<file path="config.mk">
export PLATFORM = ihp-sg13g2
export DESIGN_NAME = dmem_access_ctrl
export DESIGN_NICKNAME = d
export VERILOG_FILES = /design/src/rtl/dmem_access_ctrl.sv
export SDC_FILE = /design/constraint.sdc
export NUM_CORES = 1
export LEC_CHECK = 0
export ABC_CLOCK_PERIOD_IN_PS = 1800
export BUFFER_PORTS_ARGS = -buffer_cell sg13g2_buf_4
export CAP_MARGIN = 20
export CORE_UTILIZATION = 47
export DETAILED_ROUTE_END_ITERATION = 6
export PLACE_DENSITY = 0.78
export REMOVE_ABC_BUFFERS = 1
export SLEW_MARGIN = 10
export SYNTH_ARGS = -nofsm -noshare
export SYNTH_HDL_FRONTEND = slang
export SYNTH_SLANG_ARGS = --single-unit
</file>
<file path="constraint.sdc">
create_clock -name clk -period 1.8 [get_ports clk]
set_clock_uncertainty 0.15 [all_clocks]
set_input_delay 0.18 -clock clk [delete_from_list [all_inputs] [get_ports clk]]
set_output_delay 0.18 -clock clk [all_outputs]
set_load 0.03 [all_outputs]
</file>
<file path="src/rtl/dmem_access_ctrl.sv">
// dmem_access_ctrl: sequencer between the MEM stage and a variable-latency
// data-memory bus. It turns one load/store into a word-aligned bus request
// with byte enables and stalls the pipeline until the bus responds. Loads
// come back lane-extracted and sign/zero-extended. Misaligned accesses and
// bus timeouts complete with a fault pulse.
//
// Ports
//   clk, rst_n                 clock, async active-low reset
//   mem_read_i/mem_write_i     MEM-stage load/store (both set => store)
//   mem_mode_i, mem_unsigned_i access width, zero-extend select
//   addr_i, wdata_i            byte address, store data
//   rdata_o                    extended load data (valid in DONE, held)
//   stall_o                    freeze IF..MEM
//   fault_o, fault_addr_o      1-cycle fault pulse in DONE, faulting address
//   bus_*                      req/gnt, rvalid/rdata bus handshake
module dmem_access_ctrl #(
  parameter int ADDR_WIDTH        = 32,
  parameter int TIMEOUT           = 255,
  parameter int MEMORY_MODE_WIDTH = 2,
  parameter logic [MEMORY_MODE_WIDTH-1:0] BYTE_MEMORY_MODE     = MEMORY_MODE_WIDTH'(0),
  parameter logic [MEMORY_MODE_WIDTH-1:0] HALFWORD_MEMORY_MODE = MEMORY_MODE_WIDTH'(1),
  parameter logic [MEMORY_MODE_WIDTH-1:0] WORD_MEMORY_MODE     = MEMORY_MODE_WIDTH'(2)
) (
  input  logic                         clk,
  input  logic                         rst_n,
  input  logic                         mem_read_i,
  input  logic                         mem_write_i,
  input  logic [MEMORY_MODE_WIDTH-1:0] mem_mode_i,
  input  logic                         mem_unsigned_i,
  input  logic [ADDR_WIDTH-1:0]        addr_i,
  input  logic [31:0]                  wdata_i,
  output logic [31:0]                  rdata_o,
  output logic                         stall_o,
  output logic                         fault_o,
  output logic [ADDR_WIDTH-1:0]        fault_addr_o,
  output logic                         bus_req_o,
  output logic                         bus_we_o,
  output logic [ADDR_WIDTH-1:0]        bus_addr_o,
  output logic [3:0]                   bus_be_o,
  output logic [31:0]                  bus_wdata_o,
  input  logic                         bus_gnt_i,
  input  logic                         bus_rvalid_i,
  input  logic [31:0]                  bus_rdata_i
);

  typedef enum logic [1:0] {IDLE, REQ, WAIT, DONE} state_t;

  state_t                       state, state_n;
  logic [7:0]                   cnt;
  logic                         fault_q;
  logic [1:0]                   lane_q;
  logic [MEMORY_MODE_WIDTH-1:0] mode_q;
  logic                         uns_q;

  logic        active, is_byte, is_half, is_word, misal;
  logic        timeout_hit, timeout_fire;
  logic [3:0]  be_n;
  logic [31:0] wdata_n, lane_word, load_ext;

  assign active  = mem_read_i | mem_write_i;
  assign is_byte = (mem_mode_i == BYTE_MEMORY_MODE);
  assign is_half = (mem_mode_i == HALFWORD_MEMORY_MODE);
  // any encoding that is not byte/half is handled as a full word
  assign is_word = ~is_byte & ~is_half;
  assign misal   = (is_half & addr_i[0]) | (is_word & (addr_i[1:0] != 2'b00));

  always_comb begin
    be_n    = 4'b1111;
    wdata_n = wdata_i;
    if (is_byte) begin
      be_n    = 4'b0001 << addr_i[1:0];
      wdata_n = {4{wdata_i[7:0]}};
    end else if (is_half) begin
      be_n    = 4'b0011 << {addr_i[1], 1'b0};
      wdata_n = {2{wdata_i[15:0]}};
    end
  end

  // halfword lanes are always even, so one shift serves every width
  assign lane_word = bus_rdata_i >> {lane_q, 3'b000};

  always_comb begin
    load_ext = lane_word;
    if (mode_q == BYTE_MEMORY_MODE)
      load_ext = {{24{~uns_q & lane_word[7]}}, lane_word[7:0]};
    else if (mode_q == HALFWORD_MEMORY_MODE)
      load_ext = {{16{~uns_q & lane_word[15]}}, lane_word[15:0]};
  end

  // cnt holds the number of REQ/WAIT cycles already spent, so the hit marks
  // the TIMEOUT-th cycle. A response arriving in that very cycle still wins.
  assign timeout_hit  = (cnt >= 8'(TIMEOUT - 1));
  assign timeout_fire = timeout_hit &
                        ((state == REQ) | ((state == WAIT) & ~bus_rvalid_i));

  always_comb begin
    state_n = state;
    case (state)
      IDLE: if (active) state_n = misal ? DONE : REQ;
      REQ:  if (timeout_fire) state_n = DONE;
            else if (bus_gnt_i) state_n = WAIT;
      WAIT: if (bus_rvalid_i | timeout_fire) state_n = DONE;
      DONE: state_n = IDLE;
      default: state_n = IDLE;
    endcase
  end

  assign stall_o = ((state == IDLE) & active) | (state == REQ) | (state == WAIT);
  assign fault_o = (state == DONE) & fault_q;

  always_ff @(posedge clk or negedge rst_n) begin
    if (!rst_n) begin
      state        <= IDLE;
      cnt          <= '0;
      fault_q      <= 1'b0;
      lane_q       <= '0;
      mode_q       <= '0;
      uns_q        <= 1'b0;
      rdata_o      <= '0;
      fault_addr_o <= '0;
      bus_req_o    <= 1'b0;
      bus_we_o     <= 1'b0;
      bus_addr_o   <= '0;
      bus_be_o     <= '0;
      bus_wdata_o  <= '0;
    end else begin
      state     <= state_n;
      bus_req_o <= (state_n == REQ);
      case (state)
        IDLE: if (active) begin
          if (misal) begin
            fault_q      <= 1'b1;
            fault_addr_o <= addr_i;
          end else begin
            fault_q     <= 1'b0;
            cnt         <= '0;
            bus_we_o    <= mem_write_i;
            bus_addr_o  <= {addr_i[ADDR_WIDTH-1:2], 2'b00};
            bus_be_o    <= be_n;
            bus_wdata_o <= wdata_n;
            lane_q      <= addr_i[1:0];
            mode_q      <= mem_mode_i;
            uns_q       <= mem_unsigned_i;
          end
        end
        REQ, WAIT: begin
          if (cnt != 8'hFF) cnt <= cnt + 8'd1;
          if (timeout_fire) begin
            fault_q      <= 1'b1;
            rdata_o      <= '0;
            fault_addr_o <= {bus_addr_o[ADDR_WIDTH-1:2], lane_q};
          end else if ((state == WAIT) & bus_rvalid_i & ~bus_we_o) begin
            rdata_o <= load_ext;
          end
        end
        default: ;
      endcase
    end
  end

endmodule

</file>
==> metrics.md, run 1 <==
| Metric | Value |
|---|---|
| Max-slew headroom | 87.96% |
| Top cell by count, worst path | dlygate4sd3_1 |
| Minimum clock period | 1.685 ns |
| WL final | 37.87 mm |
| Die Y | approximately 210 um |
| Final period util | 93.63% |
| Rows | 47 |
| Share of cells above drive strength 1 | 25.36% |
| Reg clk slew, reported paths | ~0.020 ns |
| Worst path slowest cell | dlygate4sd3_1 |
| CP Launch Type | primary input |
| Area after DPL | roughly 18000 um2 |
| Unrepaired setup endpoints after global routing | false |
| Final hold vios | 0 |
| Vias | 7622 |
| Pre-CTS WS | 0.1701 ns |
| Post-Synthesis Cells | between 800 and 900 |
| Slowest stage delay, CP | 0.37 ns |
| Post-route ant nets | 0 |
| DR DRC count | 0 |
| WP data arrival | 1.78 ns |
| Initial antenna violation count | 0 |
| Worst-path cell chain | dlygate4sd3_1, buf_4, o21ai_1, and3_2, buf_1, a21oi_1, a21o_1, dlygate4sd3_1 |
| First-pass GRT wire length | 57.46 mm |
| Fin util | 66.89% |
| Worst-Skew Late Latency | ~0.37 ns |
| Area of the multi-input gates | 6381 um2 |
| Total power | 19.13 mW |
| Initial Utilization | 47.56% |
| Mapped cell area | 15130 um2 |
| Clk sinks | 148 |
| Register area share after synthesis | 47.93% |
| Failing checks | fanout limit |
| CTS tree | done |
| Max-fanout violation count | 1 |
| Tapcells | 0 |
| P&R area growth vs syn | 40.66% |
| Post-layout instance area | 21280 um2 |
| Hold WS | around 0.043 ns |
| # setup viols final | 0 |
| Vias in the first global route | 7925 |
| Crit end category | flop |
| Synth Register Bits | 148 |
| Die area | 45970 um2 |
| WL per Instance | 30.49 um |
| Status | finished with violations |
| Synth cell types | 35 |
| GPL Wtd Cong | around 0.54 |
| Largest net degree at the start of global routing | 17 |
| Dpl hpwl | 28.17 mm |
| Clk buf depth | 3 |
| Slew at the pin with the worst max-slew slack | approximately 0.30 ns |
| Final Non-Filler Cells | 1242 |
| F_max | 0.5934 GHz |
| Die width | 214.4 um |
| Cells after DPL | 1093 |
| Warnings, synthesis | 1 |
| PnR worst setup slack | roughly 0.11 ns |
| Top FF cell, synth | dfrbpq_1 |
| CP Data Required Time | 1.90 ns |
| Pwr/cell area | 899.2 nW/um2 |
| Setup TNS | 0 ns |
| All-layer global routing usage | 10.94% |
| Drt via density | 6.137 |
| Hold crit path type | primary input to flop |
| CTS Root Cell | buf_8 |
| DR iter-0 viols | 423 |
| Final Slew Violations | 0 |
| Fillers | between 1000 and 1500 |
| Port-buffer cells | 238 |
| Syn Area/Cell | 18.77 um2 |
| Nets | ~1300 |
| Antenna diode count | 0 |
| MaxCap Viol Count | 0 |
| Grt total ovfl | 0 |
| TritonCTS Buffers | 49 |
| Io pins | between 200 and 250 |
| Kind of critical path | primary input to flop |
| H-Tree Depth | 5 |
| Core Box Area | around 32000 um2 |
| FF+latch area | 7250 um2 |
| Router iterations before antenna repair | 5 |
| Pleak | 869.1 nW |
| CP max FO | 8 |
| Max VDD drop | 15960 uV |
==> what timing repair did <==
action / CTS / global route
hold buffers: 82 / 0
endpoints found under the hold margin: 111 / 0
gates resized for setup: 0 / 1
setup endpoints to repair: 0 / 2
setup buffers: 0 / 6
==> logic make-up after synthesis <==
kind of cell	Yosys count	synth area share, %
and+or+nand+nor	231	12.62
buffers and inverters	114	9.836
xor gates and xnor gates	1	0.09596
DFF	148	47.93
other	1	0.04798
AOI/OAI and AO/OA	188	14.56
muxes	123	14.91
==> power breakdown <==
part | switching (mW) | total (mW) | internal, mW
Combinational | 4.07 | 7.85 | 3.77
Sequential | 0.793 | 7.45 | 6.66
Clock | 1.18 | 3.83 | 2.65
==> cells in the final DEF (no fill, tap or decap), types with 12 or more instances in the layout <==
master         Yosys  final
a22oi_1           12     12
dfrbpq_1         148    148
buf_4              5    241
o21ai_1           50     50
buf_8             34     37
a221oi_1          60     60
buf_1             16    118
a21oi_1           26     26
nor2b_1           25     25
nor2_1           119    119
nor3_1            12     12
buf_16             2     16
mux2_1           120    120
dlygate4sd3_1      0     82
inv_1             32     44
nand2_1           22     22
a21o_1            38     38
nand4_1           12     12
==> flip-flops by register name (all words and copies together) (netlist names), 4 cells and up <==
name,cells
bus_be_o,4
bus_addr_o,30
rdata_o,32
bus_wdata_o,32
cnt,8
fault_addr_o,32
==> final timing paths <==
check | startpoint | end | slack [ns] | cells after the start
max | mem_mode_i[1] | bus_we_o | 0.11 | 8
min | bus_rdata_i[1] | rdata_o[1] | 0.04 | 5
max reg2reg | state[1] | bus_we_o | 0.12 | 7
min reg2reg | bus_wdata_o[18] | bus_wdata_o[18] | 0.13 | 2
max in group asynchronous | rst_n | bus_addr_o[6] | 0.68 | 4
min in group asynchronous | rst_n | bus_addr_o[8] | 0.26 | 2
==> synth_stat cells, types with 16 or more instances <==
cell type,number,area (um2)
buf_8,34,802.0
dfrbpq_1,148,7250
nor2b_1,25,226.8
nand2_1,22,159.7
mux2_1,120,2177
a21o_1,38,482.6
inv_1,32,174.2
a21oi_1,26,235.9
buf_2,24,217.7
a221oi_1,60,870.9
nor2_1,119,863.7
o21ai_1,50,453.6
buf_1,16,116.1
==> critical path, delay by kind of cell <==
kind            cells  cell delay (ns)
simple gates        1             0.28
buf+inv             4             0.96
compound gates      3             0.36
==> layer usage <==
layer / global-route usage [%] / routed length [um] / up-vias
Metal5: 0 / 0 / -
Metal4: 0.4327 / 1552 / 0
Metal3: 15.96 / 15570 / 205
Metal2: 28.72 / 20750 / 3556
Metal1: - / - / 3861
==> final cells by class <==
| class | count | share of cell area, % |
|---|---|---|
| tie | 2 | 0.06822 |
| inverter | 32 | 0.8186 |
| sequential | 148 | 34.08 |
| clock buffer | 49 | 7.069 |
| timing repair buffer | 456 | 27.67 |
| clock inverter | 12 | 0.3070 |
| multi-input combinational | 543 | 29.99 |
No activity file was read; power rests on OpenSTA's default activity.
==> run 2: changes to the inputs <==
--- a/config.mk
+++ b/config.mk
@@ -8,8 +8,10 @@
 export ABC_CLOCK_PERIOD_IN_PS = 1800
 export BUFFER_PORTS_ARGS = -buffer_cell sg13g2_buf_4
 export CAP_MARGIN = 20
+export CORE_ASPECT_RATIO = 1.4
 export CORE_UTILIZATION = 47
 export DETAILED_ROUTE_END_ITERATION = 6
+export GPL_ROUTABILITY_DRIVEN = 0
 export PLACE_DENSITY = 0.78
 export REMOVE_ABC_BUFFERS = 1
 export SLEW_MARGIN = 10
==> run 2 against run 1 <==
The run still ends with fanout limit unresolved. Combinational power decreased by 1%. Utilization increased by 0.70 points. Worst hold slack got worse by 0.0096 ns. Routed wire length increased by 0.17%. Clock power about the same. Die area increased by 0.39%. Count of clock-buffer cells in the layout unchanged. Fmax decreased by 0.74%. Setup slack got worse by 0.013 ns. Global-route usage about the same. Via count increased by 2.9%. Highest routed layer is now Metal5.
==> metrics.md, run 2 (synthesized netlist as in run 1, its figures left out) <==
| Metric | Value |
|---|---|
| Status | finished with violations |
| Failing checks | fanout limit |
| Hold crit path type | primary input to flop |
| First-pass GRT wire length | 58.22 mm |
| DR iter-0 viols | 623 |
| # setup viols final | 0 |
| F_max | between 0.5 and 0.6 GHz |
| DR DRC count | 0 |
| Clk sinks | 148 |
| Min-delay src | bus_rdata_i[0] |
| WL per Instance | 30.54 um |
| Final hold vios | 0 |
| CP Launch Point | mem_mode_i[1] |
| Share of cells above drive strength 1 | 24.80% |
| Final Slew Violations | 0 |
| CTS tree | done |
| Tapcells | 0 |
| Nets | between 1000 and 1500 |
| Largest net degree at the start of global routing | 17 |
| Max-slew headroom | 83.98% |
| Setup TNS | 0 ns |
| Unrepaired setup endpoints after global routing | false |
| P&R area growth vs syn | 40.47% |
| Die width | 186.6 um |
| Vias | slightly below 8000 |
| CP max FO | 8 |
| CP Data Required Time | 1.89 ns |
| Post-route ant nets | 0 |
| Router iterations before antenna repair | 5 |
| Die Y | 247.3 um |
| Final period util | roughly 94% |
| Largest regs | bus_wdata_o (32), fault_addr_o (32), rdata_o (32) |
| H-Tree Depth | 5 |
| CTS Root Cell | buf_8 |
| Worst-Skew Late Latency | around 0.37 ns |
| Max VDD drop | 12270 uV |
| Total power | 19.01 mW |
| Antenna diode count | 0 |
| Pre-CTS WS | between 0.1 and 0.15 ns |
| PnR worst setup slack | 0.1021 ns |
| Pleak | roughly 850 nW |
| GRT Metal4 Usage | between 1 and 1.5% |
| Port-buffer cells | 238 |
| WP data arrival | 1.79 ns |
| Crit end category | flop |
| MaxCap Viol Count | 0 |
| FF-to-FF path depth | 6 |
| Commonest cells after routing, fill and taps aside | buf_4, dfrbpq_1, buf_1 |
| Metal3 GRT Util | 14.53% |
| Drt via density | 6.313 |
| GRT busiest layer | Metal2 |
| TritonCTS Buffers | 49 |
| Core Box Area | approximately 31000 um2 |
| Hold path cells | 5 |
| Pwr/cell area | slightly below 900 nW/um2 |
| All-layer global routing usage | 10.94% |
| Initial Utilization | 48.12% |
| R2R Path Start | state[0] |
| Most common cell after layout, fill and taps aside | buf_4 |
| Metal2 usage | 29.57% |
| Grt total ovfl | 0 |
| Die area | 46150 um2 |
| Slew at the pin with the worst max-slew slack | ~0.4 ns |
| Dpl hpwl | 28.05 mm |
| Initial antenna violation count | 0 |
| Clk buf depth | 3 |
| CP Launch Type | primary input |
| Kind of critical path | primary input to flop |
| Vias in the first global route | 7920 |
| Max-fanout violation count | 1 |
| Hold WS | 0.03310 ns |
| Io pins | between 200 and 250 |
| Reg clk slew, reported paths | around 0.030 ns |
| Postcts setup bufs | 0 |
| Minimum clock period | roughly 1.7 ns |
| WL final | 37.94 mm |
| Rows | 55 |
==> run 2: cell types whose count changed in the layout (fill, tap and decap cells not counted) <==
cell,before,now
buf_1,118,122
buf_2,11,7
buf_8,37,34
dlygate4sd3_1,82,85
==> run 2: layout make-up <==
type | instances | area [um2]
fillers | 1378 | 10190
tie cells | 2 | 14.52
repair buffers | 456 | 5859
flip-flops and latches | 148 | 7250
inverters | 32 | 174.2
clock buffers | 49 | 1504
multi-input cells | 543 | 6381
clock inverters | 12 | 65.32
==> run 2: metal layers <==
layer / part of all wire (%) / routed length (um)
Metal5: 0.074 / 28
Metal2: 55 / 20870
Metal4: 6.6 / 2492
Metal3: 38 / 14550
==> run 2: worst max-delay path, stage by stage <==
cell and delay (ns):
dlygate4sd3_1 0.35, buf_4 0.12, buf_1 0.15, buf_1 0.19, buf_2 0.16, nand2_1 0.07
o21ai_1 0.06, dlygate4sd3_1 0.42, mux2_1 0.10
==> run 2: through the flow <==
step,instance area [um2],utilization [%],instances
floorplan,13820,-,725
global placement,18280,58.15,1095
global route,21250,67.60,1242
detailed placement,18290,58.17,1096
CTS,21230,67.53,1241
finish,21250,67.60,1242
==> run 2: worst paths after layout <==
| kind | endpoint | slack (ns) |
|---|---|---|
| max | bus_wdata_o[25] | 0.10 |
| min | rdata_o[0] | 0.03 |
| max reg2reg | bus_we_o | 0.16 |
| min reg2reg | bus_wdata_o[20] | 0.14 |
| max in group asynchronous | rdata_o[1] | 0.66 |
| min in group asynchronous | bus_addr_o[9] | 0.38 |
==> run 2: what timing repair did <==
action,4_1_cts,5_1_grt
hold endpoints to repair,108,2
gates resized for setup,0,4
endpoints found under the setup margin,0,10
hold buffers,84,1
==> run 2: where the power goes <==
part | switching (mW) | internal, mW
clock network | 1.17 | 2.65
logic | 4.03 | 3.72
registers | 0.770 | 6.66
==> run 3: changes to the inputs <==
--- a/config.mk
+++ b/config.mk
@@ -5,6 +5,7 @@
 export SDC_FILE = /design/constraint.sdc
 export NUM_CORES = 1
 export LEC_CHECK = 0
+export ABC_AREA = 1
 export ABC_CLOCK_PERIOD_IN_PS = 1800
 export BUFFER_PORTS_ARGS = -buffer_cell sg13g2_buf_4
 export CAP_MARGIN = 20
@@ -12,7 +13,7 @@
 export CORE_UTILIZATION = 47
 export DETAILED_ROUTE_END_ITERATION = 6
 export GPL_ROUTABILITY_DRIVEN = 0
-export PLACE_DENSITY = 0.78
+export PLACE_DENSITY = 0.79
 export REMOVE_ABC_BUFFERS = 1
 export SLEW_MARGIN = 10
 export SYNTH_ARGS = -nofsm -noshare
==> run 3 against run 2 <==
Count of clock-buffer cells in the layout unchanged. Clock power hardly changed. Setup slack gained 0.051 ns. Critical path type is now flop to flop. Register-to-register slack about the same. Synthesized cell count is 16% higher. Sequential power is 2% lower. Largest cell class unchanged. Highest routed layer is now Metal4. Final cell count up 11%. Die area shrank 7.2%. The run still ends with fanout limit unresolved.
==> metrics.md, run 3 <==
| Metric | Value |
|---|---|
| Total power | 18.20 mW |
| Slew at the pin with the worst max-slew slack | 0.3920 ns |
| Nets | 1478 |
| Final hold vios | 0 |
| Mapped cell area | ~14000 um2 |
| Register area share after synthesis | 52.40% |
| Warnings, synthesis | 1 |
| Top FF cell, synth | dfrbpq_1 |
| Unrepaired setup endpoints after global routing | false |
| Port-buffer cells | about 240 |
| Post-Synthesis Cells | about 930 |
| DR iter-0 viols | between 500 and 600 |
| DR DRC count | 0 |
| Worst Path Buf+Inv | 3 |
| Pwr/cell area | about 880 nW/um2 |
| WL Metal4 | 2.362 mm |
| Metal3 Wirelength | 13.79 mm |
| WL final | 35.86 mm |
| Drt via density | 5.664 |
| Final Non-Filler Cells | around 1400 |
| Area after DPL | 17630 um2 |
| Max-slew headroom | 84.37% |
| WL per Instance | 25.93 um |
| Cells after DPL | 1231 |
| Final Slew Violations | 0 |
| Slowest stage delay, CP | 0.41 ns |
| Syn Area/Cell | 14.85 um2 |
| Die area | roughly 43000 um2 |
| P&R area growth vs syn | 49.51% |
| Largest net degree at the start of global routing | 17 |
| CP Launch Type | flop |
| Rows | 53 |
| Setup TNS | 0 ns |
| Synth Register Bits | between 100 and 150 |
| CTS Root Cell | buf_8 |
| Core Box Area | 28950 um2 |
| Hold crit path type | primary input to flop |
| Synth area leaders | dfrbpq_1, nand2_1, a21oi_1 |
| Top delay family on crit path | buffers and inverters |
| Pre-CTS WS | 0.1756 ns |
| Minimum clock period | 1.647 ns |
| Post-layout instance area | 20690 um2 |
| DRT Metal2 WL | 19.71 mm |
| First-pass GRT wire length | 55.07 mm |
| Status | finished with violations |
| Reg clk slew, reported paths | roughly 0.030 ns |
| CTS tree | done |
| Share of cells above drive strength 1 | between 20% and 30% |
| H-Tree Depth | 5 |
| Initial Utilization | 47.80% |
| # setup viols final | 0 |
| Io pins | 241 |
| Failing checks | fanout limit |
| Initial antenna violation count | 0 |
| Largest regs | bus_wdata_o (32), fault_addr_o (32), rdata_o (32) |
| Most frequent cell after synthesis | nand2_1 |
| Kind of critical path | flop to flop |
| Grt total ovfl | 0 |
| Vias in the first global route | slightly below 8000 |
| Clk sinks | 148 |
| Uppermost layer routed | Metal4 |
| Max VDD drop | roughly 24000 uV |
| MaxCap Viol Count | 0 |
| Crit end category | flop |
| TritonCTS Buffers | approximately 50 |
| Die width | 180.0 um |
| Die Y | between 200 and 250 um |
| All-layer global routing usage | 11.17% |
| Worst path slowest cell | dlygate4sd3_1 |
| WP data arrival | 1.74 ns |
| Synth area leader | dfrbpq_1 |
| Synth top cells by count | nand2_1, dfrbpq_1, a21oi_1 |
| PnR worst setup slack | 0.1528 ns |
| Pleak | about 700 nW |
| F_max | about 0.61 GHz |
| Worst-Skew Late Latency | 0.36 ns |
| Post-route ant nets | 0 |
| CP max FO | 8 |
| Final period util | 91.51% |
| Commonest cells after routing, fill and taps aside | buf_4, nand2_1, dfrbpq_1 |
| Worst-path cell chain | nor2_2, o21ai_1, nor2_2, buf_2, buf_2, nor2_1, a21oi_1, dlygate4sd3_1 |
| Router iterations before antenna repair | 5 |
| Clk buf depth | 3 |
| Most common cell after layout, fill and taps aside | buf_4 |
| Tapcells | 0 |
| Synth cell types | 25 |
| Antenna diode count | 0 |
| Vias | slightly below 8000 |
| Max-fanout violation count | 1 |
| Dpl hpwl | 26.58 mm |
| CP Data Required Time | 1.89 ns |
| Synth top area share | 52.40% |
-- run 3: worst paths after layout --
check / from / slack (ns) / end / depth (start not counted)
max in group asynchronous: rst_n / 0.68 / bus_wdata_o[19] / 4
worst max register to register: state[1] / 0.15 / bus_wdata_o[23] / 8
worst min-delay path: bus_rdata_i[2] / 0.01 / rdata_o[2] / 5
min in group asynchronous: rst_n / 0.28 / fault_addr_o[16] / 2
worst max-delay path: state[1] / 0.15 / bus_wdata_o[23] / 8
worst min register to register: fault_addr_o[21] / 0.14 / fault_addr_o[21] / 2
-- run 3: kinds of logic after synthesis --
group	synth area share (%)
AO/OA/AOI/OAI	12.35
XOR/XNOR	0.2098
multiplexers	2.754
flip-flops	52.40
other	0.05245
buffers and inverters	7.986
AND/OR/NAND/NOR	24.25
-- run 3: cell type report --
class / instances / area [um2]
multi-input combinational: 634 / 5481
timing repair buffer: 453 / 5908
clock inverter: 12 / 65.32
sequential: 148 / 7250
inverter: 85 / 464.5
fill: 1277 / 8257
tie: 2 / 14.52
clock buffer: 49 / 1504
-- run 3: stage by stage --
stage          util, %  hold slack (ns)
2_1_floorplan        -           0.1247
3_3_place_gp     60.92           0.1320
3_5_place_dp     60.92           0.1317
4_1_cts          71.42         0.001289
5_1_grt          71.47          0.01209
6_report         71.47          0.01118
-- run 3: power breakdown --
part           switching [mW]  internal (mW)
clock network            1.18           2.65
registers               0.712           6.55
logic                    4.09           3.01
-- run 3: timing repair --
item / in CTS / in global routing
hold endpoints to repair: 115 / 0
hold buffers: 90 / 0
resized for setup: 0 / 2
endpoints found under the setup margin: 0 / 5
setup buffers: 0 / 1
-- run 3: worst register-to-register path, delay by kind of cell, from the launching register on --
kind	cells	stage delay [ns]
buffers and inverters	3	0.71
AO/OA/AOI/OAI	2	0.20
AND/OR/NAND/NOR	3	0.28
flip-flops	1	0.21
-- run 3: metal layers --
| layer | vias up | global-route usage [%] |
|---|---|---|
| Metal1 | 4007 | - |
| Metal2 | 3571 | 30.82 |
| Metal3 | 255 | 14.82 |
| Metal4 | 0 | 1.059 |
| Metal5 | - | 0 |
